===== src/rtl/alu_arbiter_pkg.sv =====
// Shared ALU opcode and arbiter state encodings, plus the settle-count helper.
package alu_arbiter_pkg;

  localparam logic [2:0] OP_FORWARD = 3'b000;
  localparam logic [2:0] OP_ADD     = 3'b001;
  localparam logic [2:0] OP_AND     = 3'b010;
  localparam logic [2:0] OP_OR      = 3'b011;
  localparam logic [2:0] OP_MULT    = 3'b100;
  localparam logic [2:0] OP_SL      = 3'b101;
  localparam logic [2:0] OP_SRA     = 3'b110;
  localparam logic [2:0] OP_ROR     = 3'b111;

  localparam logic [1:0] S_IDLE = 2'd0;
  localparam logic [1:0] S_BUSY = 2'd1;
  localparam logic [1:0] S_DONE = 2'd2;

  // Counter preload is W-1; a zero wait is promoted to one, and W saturates at the 4-bit range.
  function automatic logic [3:0] wait_load(input logic [2:0] op, input int unsigned basic,
                                           input int unsigned mult, input int unsigned shift);
    int unsigned w;
    if (op <= OP_OR) begin
      w = basic;
    end else if (op == OP_MULT) begin
      w = mult;
    end else begin
      w = shift;
    end
    if (w == 0) w = 1;
    if (w > 15) w = 15;
    return 4'(w - 1);
  endfunction

endpackage


===== src/rtl/alu_arbiter_rr_arb2.sv =====
// Two-way round-robin arbiter: on a tie the requester not served last wins.
module rr_arb2
  import alu_arbiter_pkg::*;
(
  input  logic       req0,
  input  logic       req1,
  input  logic       last_served,
  output logic [1:0] grant
);

  always_comb begin
    grant = 2'b00;
    if (req0 && req1) begin
      grant = last_served ? 2'b01 : 2'b10;
    end else if (req0) begin
      grant = 2'b01;
    end else if (req1) begin
      grant = 2'b10;
    end
  end

endmodule


===== src/rtl/alu_arbiter.sv =====
// Shares one ALU between two requesters: arbitrate, register operands, wait for
// the opcode-dependent settle time, capture the result and pulse DONE to the winner.
module alu_arbiter
  import alu_arbiter_pkg::*;
#(
  parameter int unsigned BASIC_WAIT = 1,
  parameter int unsigned MULT_WAIT  = 2,
  parameter int unsigned SHIFT_WAIT = 2
) (
  input  logic       CLK,
  input  logic       RESET,
  input  logic       REQ0,
  input  logic [2:0] OP0,
  input  logic [7:0] A0,
  input  logic [7:0] B0,
  input  logic       REQ1,
  input  logic [2:0] OP1,
  input  logic [7:0] A1,
  input  logic [7:0] B1,
  output logic       DONE0,
  output logic       DONE1,
  output logic [7:0] RESULT_OUT,
  output logic       ZERO_OUT,
  output logic       BUSY,
  output logic [7:0] ALU_DATA1,
  output logic [7:0] ALU_DATA2,
  output logic [2:0] ALU_SELECT,
  input  logic [7:0] ALU_RESULT,
  input  logic       ALU_ZERO
);

  logic [1:0] state;
  logic [3:0] cnt;
  logic       served;
  logic       last_served;
  logic [1:0] grant;
  logic [2:0] op_sel;

  rr_arb2 u_rr_arb2 (
    .req0        (REQ0),
    .req1        (REQ1),
    .last_served (last_served),
    .grant       (grant)
  );

  assign op_sel = grant[1] ? OP1 : OP0;
  assign BUSY   = (state != S_IDLE);

  always_ff @(posedge CLK or posedge RESET) begin
    if (RESET) begin
      state       <= S_IDLE;
      cnt         <= 4'd0;
      served      <= 1'b0;
      last_served <= 1'b1; // requester 0 wins the first tie
      ALU_DATA1   <= 8'd0;
      ALU_DATA2   <= 8'd0;
      ALU_SELECT  <= OP_FORWARD;
      RESULT_OUT  <= 8'd0;
      ZERO_OUT    <= 1'b0;
      DONE0       <= 1'b0;
      DONE1       <= 1'b0;
    end else begin
      unique case (state)
        S_IDLE: begin
          if (grant != 2'b00) begin
            served     <= grant[1];
            ALU_DATA1  <= grant[1] ? A1 : A0;
            ALU_DATA2  <= grant[1] ? B1 : B0;
            ALU_SELECT <= op_sel;
            cnt        <= wait_load(op_sel, BASIC_WAIT, MULT_WAIT, SHIFT_WAIT);
            state      <= S_BUSY;
          end
        end
        S_BUSY: begin
          if (cnt != 4'd0) begin
            cnt <= cnt - 4'd1;
          end else begin
            RESULT_OUT <= ALU_RESULT;
            ZERO_OUT   <= ALU_ZERO;
            DONE0      <= ~served;
            DONE1      <= served;
            state      <= S_DONE;
          end
        end
        S_DONE: begin
          DONE0       <= 1'b0;
          DONE1       <= 1'b0;
          last_served <= served;
          state       <= S_IDLE;
        end
        default: state <= S_IDLE;
      endcase
    end
  end

endmodule


===== config.mk =====
export PLATFORM = asap7
export DESIGN_NAME = alu_arbiter
export DESIGN_NICKNAME = d
export VERILOG_FILES = /design/src/rtl/alu_arbiter_pkg.sv /design/src/rtl/alu_arbiter_rr_arb2.sv /design/src/rtl/alu_arbiter.sv
export SDC_FILE = /design/constraint.sdc
export NUM_CORES = 1
export LEC_CHECK = 0
export ABC_AREA = 1
export BUFFER_PORTS_ARGS = -buffer_cell BUFx2_ASAP7_75t_R
export CAP_MARGIN = 20
export CORE_ASPECT_RATIO = 2
export CORE_MARGIN = 0.5
export CORE_UTILIZATION = 51
export CORNER = TC
export DETAILED_ROUTE_END_ITERATION = 6
export HOLD_SLACK_MARGIN = 2.0
export PLACE_DENSITY = 0.81
export SYNTH_ARGS = -nofsm -noshare
export SYNTH_HDL_FRONTEND = slang
export SYNTH_SLANG_ARGS = --single-unit

===== constraint.sdc =====
# times in ps, capacitances in fF
create_clock -name CLK -period 270 [get_ports CLK]
set_input_delay 54 -clock CLK [delete_from_list [all_inputs] [get_ports CLK]]
set_output_delay 54 -clock CLK [all_outputs]
set_load 2 [all_outputs]

===== asap7_excerpts/config.mk =====
# Excerpt of asap7/config.mk
# A value set with ?= is a default, which the design's own settings replace.
export DONT_USE_CELLS          = *x1p*_ASAP7* *xp*_ASAP7*
export DONT_USE_CELLS          += SDF* ICG*
export PLACE_DENSITY ?= 0.60
export MIN_ROUTING_LAYER       ?= M2
export MIN_CLK_ROUTING_LAYER   ?= M4
export MAX_ROUTING_LAYER       ?= M7

===== asap7_excerpts/tech.lef =====
# Excerpt of asap7/lef/asap7_tech_1x_201209.lef
LAYER M1
  TYPE ROUTING ;
  DIRECTION VERTICAL ;
  PITCH 0.036 ;
  WIDTH 0.018 ;
END M1
LAYER M2
  TYPE ROUTING ;
  DIRECTION HORIZONTAL ;
  WIDTH 0.018 ;
  PITCH 0.045 0.036 ;
END M2
LAYER M3
  TYPE ROUTING ;
  DIRECTION VERTICAL ;
  PITCH 0.036 ;
  WIDTH 0.018 ;
END M3
LAYER M4
  TYPE ROUTING ;
  DIRECTION HORIZONTAL ;
  PITCH 0.048 ;
  WIDTH 0.024 ;
END M4
LAYER M5
  TYPE ROUTING ;
  DIRECTION VERTICAL ;
  PITCH 0.048 ;
  WIDTH 0.024 ;
END M5
LAYER M6
  TYPE ROUTING ;
  DIRECTION HORIZONTAL ;
  PITCH 0.064 ;
  WIDTH 0.032 ;
END M6
LAYER M7
  TYPE ROUTING ;
  DIRECTION VERTICAL ;
  PITCH 0.064 ;
  WIDTH 0.032 ;
  TYPE ROUTING ;
  DIRECTION VERTICAL ;
END M7
# Excerpt of asap7/lef/asap7sc7p5t_28_R_1x_220121a.lef
SITE asap7sc7p5t
  CLASS CORE ;
  SIZE 0.054 BY 0.270 ;
END asap7sc7p5t

===== asap7_excerpts/setRC.tcl =====
# Excerpt of asap7/setRC.tcl
# kohm/um and fF/um, for estimates until the routed wires are extracted.
set_layer_rc -layer M2 -resistance 4.62311E-02 -capacitance 1.84542E-01
set_layer_rc -layer M3 -resistance 3.63251E-02 -capacitance 1.53955E-01
set_layer_rc -layer M4 -resistance 2.03083E-02 -capacitance 1.89434E-01
set_layer_rc -layer M5 -resistance 1.93005E-02 -capacitance 1.71593E-01
set_layer_rc -layer M6 -resistance 1.18619E-02 -capacitance 1.76146E-01
set_layer_rc -layer M7 -resistance 1.25311E-02 -capacitance 1.47030E-01
set_wire_rc -signal -resistance 3.23151E-02 -capacitance 1.73323E-01
set_wire_rc -clock -resistance 5.13971E-02 -capacitance 1.44549E-01

===== asap7_excerpts/cells.lib =====
/* Parts of the Liberty data used for synthesis and timing (excerpt, values as in the source). It
   holds, for a selection of cell families, the type with the most instances after synthesis (run
   1). It also covers part of the worst setup path after layout (run 1). Some of that path's arcs
   have their delay table, in full. Further tables are examples, with their first few index points
   only. All files have the units and conditions of the first. Other cells, attributes and tables
   are omitted. */
/* asap7/lib/NLDM/asap7sc7p5t_INVBUF_RVT_TT_nldm_220122.lib.gz */
library (asap7sc7p5t_INVBUF_RVT_TT_nldm_211120) {
  delay_model : table_lookup;
  capacitive_load_unit (1,ff);
  leakage_power_unit : "1pW";
  time_unit : "1ps";
  voltage_unit : "1V";
  nom_temperature : 25;
  nom_voltage : 0.7;
  operating_conditions (PVT_0P7V_25C) {
    process : 1;
    temperature : 25;
    voltage : 0.7;
  }
  lu_table_template (delay_template_7x7_x1) {
    variable_1 : input_net_transition;
    variable_2 : total_output_net_capacitance;
  }
  cell (BUFx2_ASAP7_75t_R) {
    area : 0.0729;
    pin (Y) {
      direction : output;
      function : "A";
      timing () {
        related_pin : "A";
        timing_sense : positive_unate;
        timing_type : combinational;
        cell_rise (delay_template_7x7_x1) {
          index_1 ("5, 10, 20, 40, 80, 160, 320");
          index_2 ("1.44, 2.88, 5.76, 11.52, 23.04, 46.08, 92.16");
          values ( \
            "17.1391, 20.4947, 26.5415, 38.1179, 60.9729, 106.576, 197.685", \
            "18.9382, 22.2233, 28.3809, 39.8884, 62.7182, 108.327, 199.436", \
            "22.2077, 25.515, 31.5351, 43.0399, 65.9169, 111.526, 202.637", \
            "27.6291, 31.04, 37.1229, 48.6769, 71.4952, 117.088, 208.215", \
            "34.9755, 38.488, 44.615, 56.2311, 79.1033, 124.755, 215.846", \
            "44.65, 48.4698, 54.6971, 66.3408, 89.2373, 135.164, 226.117", \
            "56.8816, 61.3067, 67.9985, 79.7046, 102.412, 148.057, 239.265" \
          );
        }
      }
    }
    pin (A) {
      direction : input;
      capacitance : 0.534279;
    }
  }
  cell (INVx1_ASAP7_75t_R) {
    area : 0.04374;
    leakage_power () {
      value : 51.1588;
    }
    pin (Y) {
      direction : output;
      function : "!A";
    }
    pin (A) {
      direction : input;
      capacitance : 0.619928;
    }
  }
}
/* asap7/lib/NLDM/asap7sc7p5t_OA_RVT_TT_nldm_211120.lib.gz */
library (asap7sc7p5t_OA_RVT_TT_nldm_211120) {
  cell (OAI21x1_ASAP7_75t_R) {
    area : 0.11664;
    leakage_power () {
      value : 140.085;
    }
    pin (Y) {
      direction : output;
      function : "(!A1 * !A2) + (!B)";
    }
    pin (A1) {
      direction : input;
      capacitance : 1.1124;
    }
    pin (A2) {
      direction : input;
      capacitance : 0.952497;
    }
    pin (B) {
      direction : input;
      capacitance : 1.25069;
    }
  }
}
/* asap7/lib/NLDM/asap7sc7p5t_SEQ_RVT_TT_nldm_220123.lib */
library (asap7sc7p5t_SEQ_RVT_TT_nldm_220123) {
  power_lut_template (passive_power_template_7x1) {
    variable_1 : input_transition_time;
  }
  cell (DFFASRHQNx1_ASAP7_75t_R) {
    area : 0.37908;
    leakage_power () {
      value : 288.555;
    }
    pin (QN) {
      direction : output;
      function : "IQN";
    }
    pin (CLK) {
      direction : input;
      capacitance : 0.462899;
      internal_power () {
        when : "(!D * !RESETN * !SETN * !QN)";
        rise_power (passive_power_template_7x1) {
          index_1 ("5, 10, 20");
          values ( \
            "0.267014, 0.264108, 0.259228" \
          );
        }
      }
    }
    pin (D) {
      direction : input;
      capacitance : 0.561679;
    }
    pin (RESETN) {
      direction : input;
      capacitance : 0.73979;
    }
    pin (SETN) {
      direction : input;
      capacitance : 1.07945;
    }
    ff (IQN,IQNN) {
      clear : "!SETN";
      clocked_on : "CLK";
      next_state : "!D";
      preset : "!RESETN";
    }
  }
}
/* asap7/lib/NLDM/asap7sc7p5t_SIMPLE_RVT_TT_nldm_211120.lib.gz */
library (asap7sc7p5t_SIMPLE_RVT_TT_nldm_211120) {
  lu_table_template (delay_template_7x7_x1) {
    variable_1 : input_net_transition;
    variable_2 : total_output_net_capacitance;
  }
  cell (NAND2x2_ASAP7_75t_R) {
    area : 0.1458;
    pin (Y) {
      direction : output;
      function : "(!A) + (!B)";
      timing () {
        related_pin : "B";
        timing_sense : negative_unate;
        timing_type : combinational;
        cell_rise (delay_template_7x7_x1) {
          index_1 ("5, 10, 20, 40, 80, 160, 320");
          index_2 ("1.44, 2.88, 5.76, 11.52, 23.04, 46.08, 92.16");
          values ( \
            "8.55846, 11.6375, 17.5814, 29.141, 52.0179, 97.6616, 188.907", \
            "10.295, 13.3457, 19.2224, 30.8196, 53.7091, 99.3381, 190.594", \
            "13.4508, 16.9193, 22.8014, 34.3481, 57.3793, 103.087, 194.19", \
            "17.9853, 22.6464, 30.0821, 42.0118, 64.8345, 110.384, 201.503", \
            "24.4276, 30.8978, 40.9095, 56.0028, 79.8764, 125.16, 216.191", \
            "33.6499, 42.5444, 56.2274, 77.4247, 108.551, 155.981, 247.081", \
            "47.8284, 59.1631, 78.1231, 107.036, 149.713, 212.42, 307.624" \
          );
        }
      }
    }
    pin (A) {
      direction : input;
      capacitance : 1.92205;
    }
    pin (B) {
      direction : input;
      capacitance : 2.03952;
    }
  }
  cell (NOR2x1_ASAP7_75t_R) {
    area : 0.08748;
    leakage_power () {
      value : 82.0628;
    }
    pin (Y) {
      direction : output;
      function : "(!A * !B)";
    }
    pin (A) {
      direction : input;
      capacitance : 1.00136;
    }
    pin (B) {
      direction : input;
      capacitance : 1.01718;
    }
  }
}

The excerpt's cells in the synthesized netlist (run 1)
- cells by type (cell ; count ; total area (um^2)):
    INVx1 ; 43 ; 1.881
    DFFASRHQNx1 ; 38 ; 14.405
    OAI21x1 ; 35 ; 4.082
    NOR2x1 ; 27 ; 2.362
    BUFx2 ; 3 ; 0.219
    NAND2x2 ; 1 ; 0.146
    other types (15) ; 64 ; 7.232
    total ; 211 ; 30.326

Slew, load and delay along the final worst setup path (run 1)
With extracted wires. A load is pins plus wire; the timer also models wire resistance, so a delay can differ from the table's value at that load.
- path kind: flip-flop to output port
- launch clock arrival: 54.0 ps
- arcs (cell ; pins ; edges ; input wire delay (ps) ; input slew (ps) ; load capacitance (fF) ; cell delay (ps)):
    DFFASRHQNx1 ; CLK to QN ; rise to fall ; 0.0 ; 20.3 ; 4.91 ; 81.7
    NAND2x2 ; B to Y ; fall to rise ; 0.1 ; 53.7 ; 3.62 ; 27.4
    BUFx2 ; A to Y ; rise to rise ; 0.2 ; 31.1 ; 2.29 ; 27.1
- data arrival time: 190.8 ps
- data required time: 216.0 ps
- setup slack: 25.2 ps

==> results by group, run 1 <==
Clock tree
  • Clock Sinks: 38
  • Worst skew pair latency: ~55 ps
  • Post-CTS Setup Inserts: 0
  • Post-CTS sizing: 0
  • Clock root buffer: BUFx4
  • Clk slew on worst S/H paths: about 21 ps
  • Bufs on Longest Clock Path: 2
  • Number of buffers created by CTS: 5
  • CTS Hold Buffers Added: 0
  • CTS tree: done
  • H-tree depth: 2

Logic synthesis
  • Synth warnings: 1
  • Cell variety after synth: 21
  • Post-Syn Area: slightly above 30 um^2
  • Yosys reg bits: 38
  • Post-Syn Area per Cell: ~0.14 um^2
  • Sequential share of the synthesized area: 0.475
  • Mapped Cells: between 200 and 250

Power and ir drop
  • PD cells: about 24,000 nW/um^2
  • Overall Power: ~0.001 W
  • Lkg Pwr: around 25 nW
  • Max rail drop VDD: around 11,000 uV

Layout
  • Fillcell total: between 300 and 400
  • Share of cells above drive strength 1: 0.306
  • Synth-to-Final Area Change: 35.1%
  • # nets final: 384
  • N_diodes: 0

Route
  • DR pass1 iterations: 3
  • Detail Route Antenna Nets: 0
  • Avg Vias per Cell: 5.33
  • Via count: 2,202
  • Detailed Route WL: roughly 510 um
  • DRC Markers: 0
  • DRT iter0 DRCs: 12
  • WL per Instance: ~1.2 um

Placed design
  • Port bufs: roughly 80
  • Pre-CTS WS: approximately 38 ps
  • DPL Wire Length: roughly 420 um
  • Placer Congestion: ~0.50

Critical path
  • Critical Path Max Stage Delay: 82 ps
  • Flop2flop setup slack: about 38 ps
  • Crit path arrival time: around 190 ps
  • CP Max Fanout: 4
  • Crit. End Element: output port
  • CP Class: register to output port
  • Cell Chain, Critical Path: NAND2x2 > BUFx2
  • Critical path depth: 2
  • CP startpoint kind: register
  • Slowest stage cell, crit path: DFFASRHQNx1
  • CP required: approximately 220 ps
  • Delay-heaviest family, CP: flip-flops
  • R2R depth: 5
  • WP buf/inv: 1

Global routing
  • Largest net degree at the start of global routing: 23
  • Number of global-route vias before repair: around 2.1k
  • First-pass GRT wire length: around 890 um
  • GR Util All Layers: 0.0888
  • Total gr overflow: 0

Timing
  • Sum Neg Setup Slack: 0 ps
  • Setup Viol. Count Final: 0
  • Max-slew violations: 0
  • Slew at the pin with the worst max-slew slack: 72.6 ps
  • Slew Limit Headroom: 0.773
  • Skew final: between 3 and 4 ps
  • Setup ws final: 25.2 ps
  • Period utilisation layout: 0.907
  • RSZ-0062 raised after global routing: no
  • Final period demand of the worst path: ~240 ps
  • Achievable Freq: about 4000 MHz
  • Final hold vios: 0

Run status
  • Status: finished, final reports clean

Die
  • I/O pin total: just over 80
  • Total Die Area: about 77 um^2
  • Starting Density: 0.520
  • Die Width: between 6 and 7 um
  • Cell row count: 40
  • Die height: ~12 um
  • Core area: between 50 and 60 um^2

Flow run
  • Max cap viols: 0

Worst hold path
  • Worst hold path class: primary input to async pin
==> power by group <==
part | internal [W] | switching (W)
Combinational | 0.000211 | 0.000322
Sequential | 0.000283 | 0.0000634
Clock | 0.0000644 | 0.0000513
==> registers in the layout, indices dropped and copies added, names as in the netlist <==
| signal | flops |
|---|---|
| ALU_SELECT | 3 |
| ALU_DATA2 | 8 |
| served | 1 |
| state | 2 |
| ZERO_OUT | 1 |
| last_served | 1 |
| RESULT_OUT | 8 |
| DONE1 | 1 |
| ALU_DATA1 | 8 |
| DONE0 | 1 |
| cnt | 4 |
==> path summary, 6_finish.rpt <==
kind	from	end
hold / removal	RESET	RESULT_OUT[7]
max in group asynchronous	RESET	last_served
setup / recovery	state[0]	BUSY
hold reg to reg	ALU_DATA2[5]	ALU_DATA2[5]
min in group CLK	OP1[0]	ALU_SELECT[0]
setup reg to reg	state[1]	RESULT_OUT[3]
==> cell usage after synthesis (all sizes together) <==
cell       count  area share
BUF           10       0.030
NAND3          2       0.011
NAND2         20       0.060
TIEHI          1      0.0014
OAI22         18       0.087
XOR2           1      0.0053
AOI21          7       0.027
OAI21         35        0.13
AND2           2      0.0077
NOR2          28       0.083
DFFASRHQN     38        0.48
INV           45       0.066
AO21           3      0.0087
AOI22          1      0.0048
==> routing by layer <==
metal	wire, um	part of all wire	GRT usage	vias to the layer above
M3	264	0.52	0.184	127
M6	0	0	0	0
M2	169	0.33	0.183	1160
M4	50	0.098	0.0345	49
M5	26	0.051	0.0351	0
M7	0	0	0	-
M1	-	-	-	866
==> placed cells by master (no fill, tap or decap), types with 3 or more instances in the layout <==
cell	instances
INVx1	43
BUFx4	5
AOI21x1	7
BUFx6f	3
OAI22x1	18
DFFASRHQNx1	38
AO21x1	3
NOR2x1	27
NAND2x1	19
OAI21x1	35
BUFx3	4
BUFx2	81
TIEHIx1	38
==> stage by stage <==
stage / std cells / util / area (um^2) / hold slack, ps
final: 413 / 0.703 / 41.0 / 9.39
after CTS: 413 / 0.703 / 41.0 / 8.35
after global placement: 406 / 0.687 / 40.1 / 56.6
after global routing: 413 / 0.703 / 41.0 / 9.11
after detailed placement: 406 / 0.687 / 40.1 / 56.5
after floorplan: 248 / - / 31.9 / 54.8
==> logic make-up (layout without fill, tap and decap cells) <==
| kind of cell | Yosys count | after routing | share of synthesized area |
|---|---|---|---|
| and+or+nand+nor | 52 | 52 | 0.161 |
| other | 1 | 38 | 0.00144 |
| DFF | 38 | 38 | 0.475 |
| xor gates and xnor gates | 1 | 1 | 0.00529 |
| buffers and inverters | 55 | 140 | 0.0962 |
| AOI/OAI and AO/OA | 64 | 64 | 0.262 |
==> cell type report <==
cell class / count / area (um^2) / share of cell area
repair buffers: 88 / 6.69 / 0.163
well taps: 80 / 2.33 / 0.0569
tie cells: 38 / 1.66 / 0.0406
flip-flops and latches: 38 / 14.4 / 0.352
multi-input cells: 117 / 13.0 / 0.316
inverters: 45 / 2.00 / 0.0488
clock buffers: 7 / 0.919 / 0.0224
Note: power is estimated with default switching activity, not from simulation.
==> inputs of run 2 (changes only) <==
--- a/config.mk
+++ b/config.mk
@@ -17,4 +17,6 @@
 export PLACE_DENSITY = 0.81
 export SYNTH_ARGS = -nofsm -noshare
 export SYNTH_HDL_FRONTEND = slang
+export SYNTH_HIERARCHICAL = 1
+export SYNTH_MINIMUM_KEEP_SIZE = 0
 export SYNTH_SLANG_ARGS = --single-unit
==> results by group, run 2 <==
Power and ir drop
  • Clock Power Share: 0.120 (+0.004)
  • Register share of total power: 0.327 (-0.021)
  • Max rail drop VDD: 11,800 uV (+5.9%)
  • Internal power: 0.000577 W (+3.3%)
  • Switching power: 0.000393 W (-10%)
  • Lkg Pwr: 26.3 nW (+6.9%)
  • Switching fraction of total power: 0.405 (-0.0336)
  • PD cells: 23,900 nW/um^2 (-1.7%)
  • Logic pwr share: 0.553 (+0.018)

Logic synthesis
  • Synth area leader: DFFASRHQNx1
  • Top cell type's share of synthesized area: 0.474 (-0.000684)
  • Mapped Cells: 226 (+7.1%)
  • Post-Syn Area per Cell: 0.134 um^2 (-6.5%)
  • Yosys reg bits: 38 (unchanged)
  • Most frequent cells after synthesis: 39 x AND2x2, 39 x AO21x1, 39 x INVx1
  • Ys flop type: DFFASRHQNx1
  • Sequential share of the synthesized area: 0.474 (-0.000684)
  • Post-synth ARST share: 1.00 (unchanged)
  • Top cells by area, synth: DFFASRHQNx1 47%, AND2x2 11%, AO21x1 11%, OAI21x1 6.1%, INVx1 5.6%
  • Synth warnings: 33 (+32)
  • Post-Syn Area: 30.4 um^2 (+0.15%)
  • Cell variety after synth: 22 (+4.8%)

Route
  • Detail Route Antenna Nets: 0 (unchanged)
  • DRC Markers: 0 (unchanged)
  • WL per Instance: 1.24 um (+0.14%)
  • Detailed Route WL: 528 um (+3.5%)
  • Via count: 2,216 (+0.64%)
  • DRT iter0 DRCs: 25 (+13)
  • DR pass1 iterations: 2 (-1)
  • Avg Vias per Cell: 5.19 (-2.7%)

Clock tree
  • CTS tree: done
  • H-tree depth: 2 (unchanged)
  • Clock Sinks: 38 (unchanged)
  • Number of buffers created by CTS: 5 (unchanged)
  • CTS Hold Buffers Added: 0 (unchanged)
  • Bufs on Longest Clock Path: 2 (unchanged)
  • Clock root buffer: BUFx4
  • Clk slew on worst S/H paths: 21 ps (about the same)
  • Worst skew pair latency: 55 ps (about the same)

Worst hold path
  • Worst Hold Depth: 3
  • Hold wc startpoint: ALU_RESULT[5]
  • Worst hold path class: primary input to register
  • Hold Path End: RESULT_OUT[5]

Timing
  • Setup Viol. Count Final: 0 (unchanged)
  • Slew at the pin with the worst max-slew slack: 96.5 ps (+23.9 ps)
  • Period utilisation layout: 0.970 (+0.0632)
  • Hold Slack: 18.7 ps (+9.30 ps)
  • RSZ-0062 raised after global routing: no
  • Final period demand of the worst path: 262 ps (+17.1 ps)
  • Achievable Freq: 3820 MHz (-6.5%)
  • Max-slew violations: 0 (unchanged)
  • Slew Limit Headroom: 0.698 (-0.0747)
  • Sum Neg Setup Slack: 0 ps (unchanged)
  • Skew final: 3.12 ps (-0.442 ps)
  • Final hold vios: 0 (unchanged)

Global routing
  • First-pass GRT wire length: 900 um (+1.1%)
  • Largest net degree at the start of global routing: 24 (+4.3%)
  • Total gr overflow: 0 (unchanged)
  • GR Util All Layers: 0.0912 (+0.00242)
  • Number of global-route vias before repair: 2,230 (+4.4%)

Die
  • I/O pin total: 82 (unchanged)
  • Die Width: 6.46 um (about the same)
  • Die height: 11.9 um (about the same)
  • Total Die Area: 76.9 um^2 (+0.13%)
  • Starting Density: 0.521 (+0.000754)
  • Cell row count: 40 (unchanged)
  • Core area: 58.3 um^2 (unchanged)

Critical path
  • Crit. End Element: output port
  • R2R depth: 6 (+1)
  • CP required: 216 ps (about the same)
  • Flop2flop setup slack: 23 ps (-15 ps)
  • RR Endpoint: ALU_DATA2[0]
  • Worst setup path start: state[1]
  • Crit path arrival time: 208 ps (+17 ps)
  • CP Max Fanout: 3 (-1)
  • CP Class: register to output port
  • Critical R2R Launch: last_served
  • CP startpoint kind: register

Layout
  • # nets final: 397 (+3.4%)
  • Leading cell types in the layout, fill and taps excluded: 82 x BUFx2, 39 x INVx1, 39 x AND2x2, 39 x AO21x1
  • Most common cell after layout, fill and taps aside: BUFx2
  • Share of cells above drive strength 1: 0.418 (+0.112)
  • Regs by FF count: ALU_DATA1: 8 flops, ALU_DATA2: 8 flops, RESULT_OUT: 8 flops
  • Synth-to-Final Area Change: 33.8%
  • N_diodes: 0 (unchanged)

Placed design
  • Port bufs: 81 (unchanged)
  • Placer Congestion: 0.519 (+3.3%)
  • DPL Wire Length: 429 um (+2.5%)

Run status
  • Status: finished, final reports clean

Flow run
  • Max cap viols: 0 (unchanged)
run 2: changes by cell type after synthesis:
cell	change
AND2x2	+38
AO21x1	+36
BUFx2	+2
BUFx3	-5
BUFx6f	+2
INVx1	-4
INVx2	+3
INVx3	+1
NAND2x1	-3
NAND2x2	+2
NOR2x1	-22
OAI21x1	-19
OAI22x1	-17
OR2x2	+1
run 2: how the worst max path moves through the flow:
stage / end
global placement: ALU_DATA2[4]
finish: BUSY
global route: BUSY
detailed placement: ALU_DATA2[0]
floorplan: ALU_DATA1[7]
CTS: BUSY
run 2: final cells by class:
type	count	area, um^2
Inverter	45	2.07
Tap cell	80	2.33
Timing Repair Buffer	85	6.25
Clock buffer	8	0.962
Sequential cell	38	14.4
Fill cell	336	17.7
Multi-Input combinational cell	133	12.9
Tie cell	38	1.66
run 2: power groups by stage:
stage               Sequential (W)  Clock (W)  Combinational (W)
floorplan                 0.000320          0           0.000441
global placement          0.000324          0           0.000523
detailed placement        0.000325          0           0.000532
CTS                       0.000318   0.000118           0.000541
global route              0.000321   0.000123           0.000564
finish                    0.000317   0.000116           0.000536
run 2: timing repair:
action                                  CTS  global route
hold endpoints to repair                  0             0
endpoints found under the setup margin    1             0
setup buffers                             1             0
resized for setup                         0             0
run 2: worst max-delay path, cell delays in order, from the launching register on:
cell         delay [ps]
DFFASRHQNx1          75
AND2x2               35
INVx1                17
BUFx2                25
run 2: kinds of logic (layout without fill, tap and decap cells):
family          count (synthesis)  after routing  synth area share
simple gates                   68             68             0.210
flops                          38             38             0.474
compound gates                 64             64             0.210
xor+xnor                        1              1           0.00528
other cells                     1             38           0.00144
buf+inv                        54            138            0.0984
run 2: per-layer routing:
layer  vias up  routed length, um  share of wire  GRT usage
M3         137                282           0.53      0.200
M5           0                 26          0.049     0.0385
M2        1147                177           0.34      0.177
M1         892                  -              -          -
M4          40                 42          0.080     0.0296
M6           0                  0              0          0
M7           -                  0              0          0
run 2: metrics by stage:
| step | power, W | util | instances | instance area [um^2] | setup slack, ps |
|---|---|---|---|---|---|
| after global placement | 0.000847 | 0.679 | 418 | 39.6 | 30.6 |
| after global routing | 0.00101 | 0.697 | 427 | 40.6 | 0.859 |
| final | 0.000970 | 0.697 | 427 | 40.6 | 8.09 |
| after CTS | 0.000976 | 0.697 | 427 | 40.6 | 6.52 |
| after floorplan | 0.000761 | - | 263 | 32.0 | 46.0 |
| after detailed placement | 0.000858 | 0.679 | 418 | 39.6 | 23.0 |
